[src/rtl/cpu_req_gen_if.sv]
// CPU-side request bus between the request generator and a cache model.
// The generator drives the request/status signals and the cache side drives start/mode/base/trig.
interface cpu_req_gen_if #(
    parameter int unsigned ADDR_WIDTH = 16,
    parameter int unsigned DATA_WIDTH = 8
);
    logic                  start;
    logic [1:0]            mode;
    logic [ADDR_WIDTH-1:0] base;
    logic                  trig;
    logic [ADDR_WIDTH-1:0] address;
    logic                  wr_rd;
    logic                  cs;
    logic [DATA_WIDTH-1:0] dout;
    logic                  busy;
    logic                  done;
    logic                  error;
    logic [15:0]           req_count;

    modport master (
        input  start, mode, base, trig,
        output address, wr_rd, cs, dout, busy, done, error, req_count
    );

    modport slave (
        output start, mode, base, trig,
        input  address, wr_rd, cs, dout, busy, done, error, req_count
    );
endinterface

[src/rtl/cpu_req_gen.sv]
// Generates a run of NUM_REQ CPU requests with a selectable address pattern.
// Each request is a one-cycle cs strobe, followed by a wait for trig that is bounded by TIMEOUT.
module cpu_req_gen #(
    parameter int unsigned ADDR_WIDTH = 16,
    parameter int unsigned DATA_WIDTH = 8,
    parameter int unsigned NUM_REQ    = 32,
    parameter int unsigned TIMEOUT    = 64,
    parameter int unsigned STRIDE     = 4
) (
    input logic            clk,
    input logic            rst,
    cpu_req_gen_if.master  bus
);
    localparam int unsigned WCNT_W    = $clog2(TIMEOUT);
    localparam logic [15:0] LFSR_SEED = 16'hACE1;
    localparam logic [15:0] LFSR_TAPS = 16'hB400;

    typedef enum logic [2:0] {S_IDLE, S_ISSUE, S_WAIT, S_DONE, S_ERROR} state_e;

    state_e                state_q;
    logic [1:0]            mode_q;
    logic [ADDR_WIDTH-1:0] base_q;
    logic [15:0]           lfsr_q;
    logic [15:0]           req_count_q;
    logic [WCNT_W-1:0]     wait_cnt_q;
    logic [ADDR_WIDTH-1:0] addr_q;
    logic                  wr_rd_q;
    logic [DATA_WIDTH-1:0] dout_q;
    logic                  cs_q;
    logic                  busy_q;
    logic                  done_q;
    logic                  error_q;

    logic                  idle_like;
    logic [1:0]            src_mode;
    logic [ADDR_WIDTH-1:0] src_base;
    logic [15:0]           src_lfsr;
    logic [15:0]           src_idx;
    logic [15:0]           count_inc;
    logic                  last_req;
    logic [15:0]           lfsr_shift;
    logic [ADDR_WIDTH-1:0] addr_d;
    logic                  wr_rd_d;
    logic [DATA_WIDTH-1:0] dout_d;

    assign idle_like  = !((state_q == S_ISSUE) || (state_q == S_WAIT));
    assign count_inc  = req_count_q + 16'd1;
    assign last_req   = (count_inc == 16'(NUM_REQ));
    assign lfsr_shift = lfsr_q[0] ? ((lfsr_q >> 1) ^ LFSR_TAPS) : (lfsr_q >> 1);

    // Fields of the next request: a fresh run takes the live inputs, later requests the latched run setup.
    always_comb begin
        src_mode = mode_q;
        src_base = base_q;
        src_lfsr = lfsr_q;
        src_idx  = count_inc;
        addr_d   = '0;
        if (idle_like) begin
            src_mode = bus.mode;
            src_base = bus.base;
            src_lfsr = LFSR_SEED;
            src_idx  = '0;
        end
        case (src_mode)
            2'b00:   addr_d = src_base + ADDR_WIDTH'(src_idx);
            2'b01:   addr_d = src_lfsr[ADDR_WIDTH-1:0];
            2'b10:   addr_d = src_base + ADDR_WIDTH'(src_idx) * ADDR_WIDTH'(STRIDE);
            default: addr_d = src_base + ADDR_WIDTH'(src_idx[1:0]);
        endcase
        wr_rd_d = (src_mode == 2'b01) ? src_lfsr[15] : ~src_idx[0];
        dout_d  = src_idx[DATA_WIDTH-1:0] ^ addr_d[DATA_WIDTH-1:0];
    end

    always_ff @(posedge clk or posedge rst) begin
        if (rst) begin
            state_q     <= S_IDLE;
            mode_q      <= '0;
            base_q      <= '0;
            lfsr_q      <= LFSR_SEED;
            req_count_q <= '0;
            wait_cnt_q  <= '0;
            addr_q      <= '0;
            wr_rd_q     <= 1'b0;
            dout_q      <= '0;
            cs_q        <= 1'b0;
            busy_q      <= 1'b0;
            done_q      <= 1'b0;
            error_q     <= 1'b0;
        end else begin
            case (state_q)
                S_ISSUE: begin
                    cs_q       <= 1'b0;
                    lfsr_q     <= lfsr_shift;
                    wait_cnt_q <= '0;
                    state_q    <= S_WAIT;
                end
                S_WAIT: begin
                    // trig takes priority over a timeout that expires in the same cycle
                    if (bus.trig) begin
                        req_count_q <= count_inc;
                        if (last_req) begin
                            state_q <= S_DONE;
                            busy_q  <= 1'b0;
                            done_q  <= 1'b1;
                        end else begin
                            state_q <= S_ISSUE;
                            cs_q    <= 1'b1;
                            addr_q  <= addr_d;
                            wr_rd_q <= wr_rd_d;
                            dout_q  <= dout_d;
                        end
                    end else if (wait_cnt_q == WCNT_W'(TIMEOUT - 1)) begin
                        state_q <= S_ERROR;
                        busy_q  <= 1'b0;
                        error_q <= 1'b1;
                    end else begin
                        wait_cnt_q <= wait_cnt_q + WCNT_W'(1);
                    end
                end
                default: begin
                    if (bus.start) begin
                        mode_q      <= bus.mode;
                        base_q      <= bus.base;
                        lfsr_q      <= LFSR_SEED;
                        req_count_q <= '0;
                        done_q      <= 1'b0;
                        error_q     <= 1'b0;
                        cs_q        <= 1'b1;
                        busy_q      <= 1'b1;
                        addr_q      <= addr_d;
                        wr_rd_q     <= wr_rd_d;
                        dout_q      <= dout_d;
                        state_q     <= S_ISSUE;
                    end
                end
            endcase
        end
    end

    assign bus.address   = addr_q;
    assign bus.wr_rd     = wr_rd_q;
    assign bus.cs        = cs_q;
    assign bus.dout      = dout_q;
    assign bus.busy      = busy_q;
    assign bus.done      = done_q;
    assign bus.error     = error_q;
    assign bus.req_count = req_count_q;
endmodule

[src/flat_wrapper.sv]
// flat-port wrapper written by rule: the top's interface ports become plain ports
module cpu_req_gen_flat 
#(
    parameter int unsigned ADDR_WIDTH = 16,
    parameter int unsigned DATA_WIDTH = 8,
    parameter int unsigned NUM_REQ    = 32,
    parameter int unsigned TIMEOUT    = 64,
    parameter int unsigned STRIDE     = 4
)
  (clk, rst, bus_start, bus_mode, bus_base, bus_trig, bus_address, bus_wr_rd, bus_cs, bus_dout, bus_busy, bus_done, bus_error, bus_req_count);
  cpu_req_gen_if #(.ADDR_WIDTH(ADDR_WIDTH), .DATA_WIDTH(DATA_WIDTH)) bus_i ();
  input logic clk;
  input logic rst;
  input wire logic [$bits(bus_i.start)-1:0] bus_start;
  input wire logic [$bits(bus_i.mode)-1:0] bus_mode;
  input wire logic [$bits(bus_i.base)-1:0] bus_base;
  input wire logic [$bits(bus_i.trig)-1:0] bus_trig;
  output wire logic [$bits(bus_i.address)-1:0] bus_address;
  output wire logic [$bits(bus_i.wr_rd)-1:0] bus_wr_rd;
  output wire logic [$bits(bus_i.cs)-1:0] bus_cs;
  output wire logic [$bits(bus_i.dout)-1:0] bus_dout;
  output wire logic [$bits(bus_i.busy)-1:0] bus_busy;
  output wire logic [$bits(bus_i.done)-1:0] bus_done;
  output wire logic [$bits(bus_i.error)-1:0] bus_error;
  output wire logic [$bits(bus_i.req_count)-1:0] bus_req_count;
  assign bus_i.start = bus_start;
  assign bus_i.mode = bus_mode;
  assign bus_i.base = bus_base;
  assign bus_i.trig = bus_trig;
  assign bus_address = bus_i.address;
  assign bus_wr_rd = bus_i.wr_rd;
  assign bus_cs = bus_i.cs;
  assign bus_dout = bus_i.dout;
  assign bus_busy = bus_i.busy;
  assign bus_done = bus_i.done;
  assign bus_error = bus_i.error;
  assign bus_req_count = bus_i.req_count;
  cpu_req_gen #(.ADDR_WIDTH(ADDR_WIDTH), .DATA_WIDTH(DATA_WIDTH), .NUM_REQ(NUM_REQ), .TIMEOUT(TIMEOUT), .STRIDE(STRIDE)) u_core (.clk(clk), .rst(rst), .bus(bus_i));
endmodule
[config.mk]
export PLATFORM = ihp-sg13g2
export DESIGN_NAME = cpu_req_gen_flat
export DESIGN_NICKNAME = d
export VERILOG_FILES = /design/src/rtl/cpu_req_gen_if.sv /design/src/rtl/cpu_req_gen.sv /design/src/flat_wrapper.sv
export SDC_FILE = /design/constraint.sdc
export NUM_CORES = 1
export LEC_CHECK = 0
export BUFFER_PORTS_ARGS = -buffer_cell sg13g2_buf_2
export CAP_MARGIN = 20
export CORE_MARGIN = 20
export CORE_UTILIZATION = 66
export DETAILED_ROUTE_END_ITERATION = 6
export PLACE_DENSITY = 0.89
export SKIP_CTS_REPAIR_TIMING = 1
export SKIP_LAST_GASP = 1
export SLEW_MARGIN = 20
export SYNTH_ARGS = -nofsm -noshare
export SYNTH_HDL_FRONTEND = slang
export SYNTH_SLANG_ARGS = --single-unit
[constraint.sdc]
create_clock -name clk -period 6.8 [get_ports clk]
set_clock_uncertainty 0.1 [all_clocks]
set_input_delay 1.36 -clock clk [delete_from_list [all_inputs] [get_ports clk]]
set_output_delay 1.36 -clock clk [all_outputs]
set_load 0.02 [all_outputs]
# Yosys cells after proc, flatten, opt, wreduce, memory -nomap -nowiden
# Cells that the tools add are included.
# word_totals
register_bits,88
rom_bits,0
ramBits,0
inputBits,22
elab_cells,102
n_memories,0
latch_bits,0
# op_classes
n_mul,0
eq_ne,14
n_lt_le_gt_ge,0
muxes,47
bitwise_logic,6
n_div,0
addsub,5
n_shift,0
n_reduce_logical,17
# ops
op,count
$mux W16,10
$pmux W16 S2,3
$pmux W16 S3,1
$add A16 B16 Y16,2
$mux W8,3
$add A16 B1 Y16 const B,1
$add A16 B2 Y16,1
$eq A16 B6 Y1 const B,1
$pmux W8 S2,1
$reduce_and A4 Y1,4
$mux W1,15
$mux W6,2
$pmux W6 S2,1
$ne A2 B2 Y1 const B,5
$pmux W1 S2,5
$mux W3,3
$reduce_and A3 Y1,3
$xor A8 B8 Y8,1
$add A6 B1 Y6 const B,1
$eq A6 B6 Y1 const B,1
$pmux W3 S2,1
$reduce_and A2 Y1,3
$reduce_bool A2 Y1,3
$mux W2,2
other kinds (13),16

# Depth between registers and ports, before layout
# Gate-level depths: netlist of run 1.
# depth
word_depth,9
mapped_depth,17
mapped_depth_nobuf,12

# Least setup slack after synthesis of run 1
# OpenSTA, ideal clock, no wires.
# synth_path
path_kind,input to register
from,in bus_base[3]
to,reg u_core.addr_q[12] (netlist: u_core.bus.address[12])
required_ns,6.567
arrival_time_ns,2.857
setup_ns,0.133
cell_stages,13
path_slack_ns,3.710
cell_sequence,mux2_1 > buf_8 > o21ai_1 > or4_1 > a221oi_1 > buf_2 > o21ai_1 > a221oi_1 > buf_4 > or3_1 > nand4_1 > o21ai_1 > nand4_1
# synth_between
elab_chain_cells,6
# synth_lines
item,line,rtl
start: declaration,flat_wrapper.sv:16,input wire logic [$bits(bus_i.base)-1:0] bus_base;
$mux W16 *,cpu_req_gen.sv:58,if (idle_like) begin
"$add A16 B2 Y16, or another cell as far along",cpu_req_gen.sv:68,default: addr_d = src_base + ADDR_WIDTH'(src_idx[1:0]);
$pmux W16 S3 *,cpu_req_gen.sv:64,case (src_mode)
$mux W16,cpu_req_gen.sv:101,if (last_req) begin
$mux W16,cpu_req_gen.sv:99,if (bus.trig) begin
$pmux W16 S2 *,cpu_req_gen.sv:90,case (state_q)
end signal: assignment,cpu_req_gen.sv:108,addr_q <= addr_d;
end signal: assignment,cpu_req_gen.sv:130,addr_q <= addr_d;
end: declaration,cpu_req_gen.sv:26,logic [ADDR_WIDTH-1:0] addr_q;
# Every way passes the cells marked *; elsewhere a longest branch is shown, timed or not. The select of a mux whose other input is x is not followed.
# A chain may end at the register's enable or synchronous reset.

# Worst setup path in the final report of run 1
# layout_path
from,in bus_base[3]
to,reg u_core.addr_q[11] (netlist: u_core.bus.address[11])
# Same word-level chain as after synthesis.

==> impl_metrics.ini, run 1 <==
[outcome]
status = finished, violations left
violations = max-fanout violations

[routing]
avgViaCountPerCell = 7.32
wirelength_um = 28000
dr.pass1.iters = 4
metal2_length_um = 13600
metal4RoutedLength_um = 3560
ant_nets = 0
vias = 7036
routed.top_layer = Metal5
route.metal3.wl_um = 10700
wl_per_cell_um = 29.2
drc_errors = 0
first_iter_violations = 754

[cells_and_area]
antenna_cells = 0
syn2layout_area_growth_pct = 6.47
final_area_um2 = 13100
final_nets = 977
regArea_um2 = 4310
drive_gt1_frac = 0.0916
final_util = 0.726
multi_input_area_um2 = 6950
n_fill_cell = 814

[clock_tree]
root_buffer = buf_4
htreeDepth = 4
cts_inserted_buffers = 17
cts_buffer_depth = 2
cts_sinks = 88
path_clk_slew_ns = 0.04
clk_latency_ns = 0.33
cts_tree = done

[yosys]
synth_top_area_share = 0.352
ys_top_cells_by_count = 96 x nand2_1, 91 x o21ai_1, 88 x dfrbpq_1
synth_area_um2 = 12300
synth_cell_types = 33
seq_area_frac_synth = 0.352
synthCells = 886
avgSynthCellArea_um2 = 13.8
synth_top_area_cell = dfrbpq_1
synth-seq-cells = 88
ys.flop_type = dfrbpq_1
syn_nets = 908
yosysWarnings = 1
synth.most_common_cell = nand2_1
synthTopCellsByArea = dfrbpq_1 35%, o21ai_1 6.7%, xnor2_1 6.2%, nand2_1 5.7%, mux2_1 5.5%

[die]
dieWidth_um = 176
core_um2 = 18000
nWellTaps = 0
pin_count = 67
initial_core_util = 0.682
die_h_um = 176
fp-row-count = 35
die_area_um2 = 31100

[place]
port_buffers = 66
gp_congestion = 0.489
dp_hpwl_um = 22100
postPlaceCellArea_um2 = 12600

[global_routing]
track_usage = 0.120
grt_max_degree = 17
grt-ovfl-total = 0
antenna_found_initial = 0
grt_pass1_vias = 6523
grt_pass1_wl_um = 43600

[sta]
rsz0062_at_grt = false
fin_crit_sh = 0.509
finalSetupTns_ns = 0
setup_violations = 0
slew_violations = 0
period_minus_slack_ns = 3.46
worst_pin_slew_ns = 0.572
final_hold_viol_count = 0
drv_fanout = 1
relSlewSlack = 0.772
fmax_mhz = 289

[critical_path]
worst_ep_required_time_ns = 6.90
critPathKind = in2reg
path_max_fanout = 8
startpoint_type = input port
cp-end-kind = register
arrival_ns = 3.56

[run]
maxCapViolations = 0

[power]
power_density_nw_per_um2 = 220
ir_worst_vdd_mv = 3.06
p_total_w = 0.00287
p_leak_nw = 388

[hold_path]
hold_class = reg2reg
==> worst paths after layout <==
kind                                          from                      to  slack, ns  cells past startpoint
worst max-delay path                   bus_base[3]  u_core.bus.address[11]       3.34                     12
worst min-delay path            u_core.bus.dout[2]      u_core.bus.dout[2]       0.18                      2
worst max register to register   u_core.state_q[0]  u_core.bus.address[11]       3.39                     15
worst min register to register  u_core.bus.dout[2]      u_core.bus.dout[2]       0.18                      2
max in group asynchronous                      rst    u_core.wait_cnt_q[0]       4.47                      6
min in group asynchronous                      rst        u_core.lfsr_q[2]       1.19                      2
==> power by group <==
group | total [W] | internal (W) | switching (W)
combinational | 0.00144 | 0.000546 | 0.000898
sequential | 0.00110 | 0.000978 | 0.000123
clock | 0.000326 | 0.000181 | 0.000145
total | 0.00287 | 0.00171 | 0.00117
==> metal layers <==
metal / global-route usage / vias to the layer above
Metal5: 0 / -
Metal4: 0.0187 / 13
Metal3: 0.161 / 526
Metal2: 0.323 / 3233
Metal1: - / 3264
==> worst max-delay path: stages <==
cell	delay, ns
buf_2	0.06
mux2_1	0.20
o21ai_1	0.13
or4_1	0.24
a221oi_1	0.41
o21ai_1	0.15
a221oi_1	0.25
buf_1	0.23
or2_1	0.15
a221oi_1	0.09
xnor2_1	0.14
o21ai_1	0.13
==> layout by cell type (no fill, tap or decap), types with 16 or more instances in the layout <==
cell / netlist / layout
nand2_1: 96 / 96
a221oi_1: 25 / 25
xor2_1: 25 / 25
inv_1: 38 / 46
nor2_1: 70 / 70
nor3_1: 16 / 16
buf_2: 13 / 66
mux2_1: 37 / 37
a21oi_1: 58 / 58
nand2b_1: 17 / 17
buf_8: 4 / 16
buf_1: 70 / 76
a22oi_1: 37 / 37
xnor2_1: 52 / 52
dfrbpq_1: 88 / 88
and2_1: 29 / 29
nand3_1: 32 / 32
o21ai_1: 91 / 91
a21o_1: 21 / 21
==> flip-flops by register name, summed over array words and instances, names as in the netlist <==
signal,cells
u_core.bus.req_count,16
u_core.wait_cnt_q,6
u_core.mode_q,2
u_core.bus.busy,1
u_core.bus.done,1
u_core.bus.address,16
u_core.lfsr_q,16
u_core.bus.error,1
u_core.bus.dout,8
u_core.bus.wr_rd,1
u_core.base_q,16
u_core.bus.cs,1
u_core.state_q,3
==> stage by stage <==
| stage | std cells | worst slack (ns) | hold slack (ns) |
|---|---|---|---|
| after global routing | 961 | 3.17 | 0.206 |
| after detailed placement | 936 | 3.09 | 0.175 |
| after CTS | 961 | 3.43 | 0.185 |
| after global placement | 936 | 3.28 | 0.171 |
| final | 961 | 3.34 | 0.181 |
| after floorplan | 886 | 3.61 | 0.162 |
==> cell type report <==
| type | count | share of cell area |
|---|---|---|
| sequential | 88 | 0.330 |
| timing repair buffer | 142 | 0.0881 |
| inverter | 38 | 0.0158 |
| clock inverter | 8 | 0.00334 |
| multi-input combinational | 668 | 0.532 |
| clock buffer | 17 | 0.0300 |
==> logic make-up after synthesis <==
group,Yosys count,share of synthesized area
simple gates,321,0.225
compound gates,233,0.196
buf+inv,130,0.0816
flops,88,0.352
xor+xnor,77,0.0912
mux,37,0.0548
Note: power is estimated with default switching activity, not from simulation.
==> inputs of run 2 (changes only) <==
--- a/config.mk
+++ b/config.mk
@@ -5,12 +5,13 @@
 export SDC_FILE = /design/constraint.sdc
 export NUM_CORES = 1
 export LEC_CHECK = 0
+export ABC_AREA = 1
 export BUFFER_PORTS_ARGS = -buffer_cell sg13g2_buf_2
 export CAP_MARGIN = 20
 export CORE_MARGIN = 20
-export CORE_UTILIZATION = 66
+export CORE_UTILIZATION = 60
 export DETAILED_ROUTE_END_ITERATION = 6
-export PLACE_DENSITY = 0.89
+export PLACE_DENSITY = 0.83
 export SKIP_CTS_REPAIR_TIMING = 1
 export SKIP_LAST_GASP = 1
 export SLEW_MARGIN = 20
==> constraint.sdc (replaced) <==
create_clock -name clk -period 3.3 [get_ports clk]
set_clock_uncertainty 0.1 [all_clocks]
set_input_delay 0.66 -clock clk [delete_from_list [all_inputs] [get_ports clk]]
set_output_delay 0.66 -clock clk [all_outputs]
set_load 0.02 [all_outputs]
==> run 2 against run 1 <==
Compared with the run above:
- the flow still finishes with violations (max-fanout violations)
- sequential share of layout area rose by 5.5 points
- count of clock-buffer cells in the layout did not move
- die area fell by 7.6%
- highest routed layer unchanged
- critical path depth rose by 16
- synthesized cell count fell by 14%
- first-iteration DRC count fell by 54%
- clock power rose by 100%
- global-route usage fell by 1.9 points
- hold slack improved by 0.017 ns
==> impl_metrics.ini, run 2 <==
[clock_tree]
htreeDepth = 4
cts_buffer_depth = 2
cts_sinks = 88
path_clk_slew_ns = 0.04
cts_inserted_buffers = 17
cts_tree = done
clk_latency_ns = 0.34
root_buffer = buf_4

[routing]
wl_per_cell_um = 24.0
metal4RoutedLength_um = 1220
ant_nets = 0
route.metal3.wl_um = 9750
vias = 5379
first_iter_violations = 349
avgViaCountPerCell = 6.13
dr.pass1.iters = 5
drc_errors = 0
wirelength_um = 21100
metal2_length_um = 10100

[critical_path]
worst_ep_required_time_ns = 3.42
cpMaxStageDelayCell = dfrbpq_1
cp_common_cell = nor2_2
arrival_ns = 3.19
path_max_fanout = 8
reg2reg_depth = 28
critical_path.max_stage_delay_ns = 0.26
critPathKind = reg2reg
startpoint_type = register
cp-end-kind = register

[die]
fp-row-count = 33
die_h_um = 169
nWellTaps = 0
pin_count = 67
core_um2 = 16100
initial_core_util = 0.625
dieWidth_um = 169
die_area_um2 = 28700

[sta]
rsz0062_at_grt = false
worst_pin_slew_ns = 0.615
drv_fanout = 1
fmax_mhz = 326
relSlewSlack = 0.755
fin_crit_sh = 0.930
period_minus_slack_ns = 3.07
final_hold_viol_count = 0
finalSetupTns_ns = 0
slew_violations = 0
setup_violations = 0

[global_routing]
grt_pass1_vias = 5305
grt-ovfl-total = 0
grt_max_degree = 17
antenna_found_initial = 0
track_usage = 0.101
grt_pass1_wl_um = 33300

[cells_and_area]
syn2layout_area_growth_pct = 11.3
final_nets = 893
final_area_um2 = 11200
final_cell_mix = 142 x nand2_1, 121 x inv_1, 88 x dfrbpq_1
final_cells = 877
antenna_cells = 0
final_common_cell = nand2_1
drive_gt1_frac = 0.149

[yosys]
synthCells = 763
syn_nets = 785
synth_cell_types = 33
synth.most_common_cell = nand2_1
synthTopCellsByArea = dfrbpq_1 43%, nand2_1 10%, o21ai_1 6.9%, inv_1 6.1%, nor2_1 5.6%
synth_area_um2 = 10100
synth_top_area_cell = dfrbpq_1
avgSynthCellArea_um2 = 13.2
ys_top_cells_by_count = 142 x nand2_1, 113 x inv_1, 88 x dfrbpq_1
seq_area_frac_synth = 0.429
yosysWarnings = 1
synth_top_area_share = 0.429
ys.flop_type = dfrbpq_1
synth-seq-cells = 88

[hold_path]
hold_path_depth = 2
hold_class = reg2reg

[outcome]
status = finished, violations left
violations = max-fanout violations

[power]
seqPwrFrac = 0.430
switching_share = 0.372
ir_worst_vdd_mv = 7.32
p_comb_frac = 0.438
p_int_w = 0.00318
p_total_w = 0.00507
power_density_nw_per_um2 = 452
clkPwrFrac = 0.131
p_switching_w = 0.00188
p_leak_nw = 363

[run]
maxCapViolations = 0

[place]
gp_congestion = 0.521
dp.cells = 852
postPlaceCellArea_um2 = 10800
dp_hpwl_um = 17000
port_buffers = 66
## run 2: worst max-delay path, delay by kind of cell (launching register included)
kind	cells	cell delay (ns)
AOI/OAI and AO/OA	1	0.08
xor gates and xnor gates	1	0.17
buffers and inverters	9	0.88
DFF	1	0.26
and+or+nand+nor	17	1.44
## run 2: cell families after synthesis
| logic type | after synthesis | share of synthesized area |
|---|---|---|
| compound gates | 154 | 0.146 |
| buf+inv | 138 | 0.0860 |
| flops | 88 | 0.429 |
| mux | 9 | 0.0162 |
| simple gates | 352 | 0.291 |
| xor+xnor | 22 | 0.0317 |
## run 2: stage by stage
stage                util  setup WS (ns)  hold WS [ns]
detailed placement  0.668          0.337         0.182
CTS                 0.695          0.298         0.193
floorplan               -          0.811         0.168
finish              0.695          0.231         0.197
global placement    0.668          0.549         0.178
global route        0.695        0.00211         0.207
## run 2: area by class of cell
| cell class | count | area (um^2) |
|---|---|---|
| clock buffers | 17 | 392 |
| multi-input cells | 537 | 4880 |
| inverters | 117 | 648 |
| fillers | 821 | 4910 |
| flip-flops and latches | 88 | 4310 |
| repair buffers | 110 | 918 |
| clock inverters | 8 | 43.5 |
## run 2: worst paths after layout
check / slack [ns] / from / to
worst max-delay path: 0.23 / u_core.bus.req_count[0] / u_core.bus.dout[0]
worst min-delay path: 0.20 / u_core.lfsr_q[13] / u_core.lfsr_q[13]
worst max register to register: 0.23 / u_core.bus.req_count[0] / u_core.bus.dout[0]
worst min register to register: 0.20 / u_core.lfsr_q[13] / u_core.lfsr_q[13]
max in group asynchronous: 1.76 / rst / u_core.bus.address[15]
min in group asynchronous: 0.60 / rst / u_core.lfsr_q[5]
## run 2: power by group through the flow
stage,registers (W),logic [W],clock network [W]
6_report,0.00218,0.00222,0.000666
5_1_grt,0.00221,0.00246,0.000714
4_1_cts,0.00218,0.00220,0.000673
3_5_place_dp,0.00219,0.00219,0
3_3_place_gp,0.00218,0.00210,0
2_1_floorplan,0.00225,0.00151,0
## run 2: routing by layer
layer   global-route usage  share of wire  vias to the layer above
Metal2               0.246           0.48                     2441
Metal4             0.00530          0.058                        2
Metal3               0.164           0.46                      204
Metal5                   0         0.0018                        -
Metal1                   -              -                     2732
==> inputs of run 3 (changes only) <==
==> constraint.sdc (replaced) <==
create_clock -name clk -period 3.3 [get_ports clk]
set_clock_uncertainty 0.1 [all_clocks]
set_input_delay 0.495 -clock clk [delete_from_list [all_inputs] [get_ports clk]]
set_output_delay 0.495 -clock clk [all_outputs]
set_load 0.02 [all_outputs]
==> run 3 against run 2 <==
Compared with the run above:
- critical path depth stayed put
- die area is the same
- via count down 0.78%
- cell count is 0.11% lower
- non-clock buffer count decreased by 1
- core utilization barely moved
- largest power group unchanged
- the run still ends with max-fanout violations unresolved
- worst setup slack improved by 0.046 ns
- sequential cell count did not move
- critical path type unchanged
- maximum frequency is 1.5% higher
==> impl_metrics.ini, run 3 (synthesis results as in run 2) <==
[global_routing]
antenna_found_initial = 0
grt-ovfl-total = 0
grt_pass1_vias = 5345
grt_pass1_wl_um = 33400
grt_max_degree = 17
track_usage = 0.101

[clock_tree]
path_clk_slew_ns = 0.04
cts_tree = done
cts_sinks = 88
root_buffer = buf_4
clk_latency_ns = 0.34
htreeDepth = 4
cts_buffer_depth = 2
cts_inserted_buffers = 17

[sta]
final_hold_viol_count = 0
setup_violations = 0
worst_pin_slew_ns = 0.636
rsz0062_at_grt = false
drv_fanout = 1
holdWs_ns = 0.190
period_minus_slack_ns = 3.02
fin_crit_sh = 0.916
fmax_mhz = 331
slew_violations = 0
relSlewSlack = 0.746
finalSetupTns_ns = 0

[place]
dp.cells = 851
gp_congestion = 0.517
dp_hpwl_um = 17000
port_buffers = 66
postPlaceCellArea_um2 = 10800

[die]
dieWidth_um = 169
fp-row-count = 33
initial_core_util = 0.625
die_area_um2 = 28700
nWellTaps = 0
die_h_um = 169
pin_count = 67
core_um2 = 16100

[routing]
metal4RoutedLength_um = 867
ant_nets = 0
avgViaCountPerCell = 6.09
wl_per_cell_um = 24.0
metal2_length_um = 10300
first_iter_violations = 330
drc_errors = 0
wirelength_um = 21000
vias = 5337
dr.pass1.iters = 5
route.metal3.wl_um = 9800

[run]
maxCapViolations = 0

[power]
seqPwrFrac = 0.431
power_density_nw_per_um2 = 451
p_switching_w = 0.00187
p_leak_nw = 367
p_comb_frac = 0.439
clkPwrFrac = 0.130
switching_share = 0.370
ir_worst_vdd_mv = 7.85
p_int_w = 0.00318

[critical_path]
r2r_slack_ns = 0.28
arrival_ns = 3.14
critical_path.max_stage_delay_ns = 0.27
path_buf_inv = 9
path_max_fanout = 8
startpoint_type = register
critPathKind = reg2reg
cp_top_family = simple AND/OR/NAND/NOR gates
cp_common_cell = nor2_2
worst_ep_required_time_ns = 3.42
cpMaxStageDelayCell = dfrbpq_1
cp-end-kind = register

[cells_and_area]
final_area_um2 = 11200
final_common_cell = nand2_1
final_cells = 876
drive_gt1_frac = 0.153
antenna_cells = 0
final_nets = 892
syn2layout_area_growth_pct = 11.3
final_cell_mix = 142 x nand2_1, 121 x inv_1, 88 x dfrbpq_1

[outcome]
status = finished, violations left
violations = max-fanout violations

[hold_path]
hold_class = reg2reg
## run 3: worst paths after layout
kind                                         startpoint                 end  cells after the start
worst max-delay path            u_core.bus.req_count[0]  u_core.bus.dout[1]                     28
worst min-delay path                 u_core.bus.dout[2]  u_core.bus.dout[2]                      2
worst max register to register  u_core.bus.req_count[0]  u_core.bus.dout[1]                     28
worst min register to register       u_core.bus.dout[2]  u_core.bus.dout[2]                      2
max in group asynchronous                           rst   u_core.base_q[11]                      5
min in group asynchronous                           rst    u_core.base_q[3]                      3
## run 3: area by class of cell
type,count,area (um^2)
Fill cell,814,4910
Clock buffer,17,392
Sequential cell,88,4310
Inverter,117,648
Clock inverter,8,43.5
Multi-Input combinational cell,537,4880
Timing Repair Buffer,109,916
## run 3: worst min-delay path, stage by stage, from the launching register on
cell	delay (ns)
dfrbpq_1	0.18
nand2_1	0.04
o21ai_1	0.04
## run 3: per-layer routing
layer	up-vias	track usage	share of wire
Metal1	2723	-	-
Metal3	158	0.164	0.47
Metal2	2451	0.246	0.49
Metal5	-	0	0.0020
Metal4	5	0.00257	0.041
## run 3: metrics by stage
stage	total power (W)	utilization	worst slack, ns
6_report	0.00505	0.695	0.278
5_1_grt	0.00536	0.695	0.00272
4_1_cts	0.00503	0.695	0.294
3_5_place_dp	0.00437	0.668	0.333
3_3_place_gp	0.00429	0.668	0.589
2_1_floorplan	0.00376	-	0.907
## run 3: power by group through the flow
stage | registers (W) | logic [W] | clock network [W]
after detailed placement | 0.00220 | 0.00217 | 0
after floorplan | 0.00225 | 0.00151 | 0
after global routing | 0.00221 | 0.00244 | 0.000706
after CTS | 0.00218 | 0.00219 | 0.000663
after global placement | 0.00218 | 0.00211 | 0
final | 0.00218 | 0.00222 | 0.000655
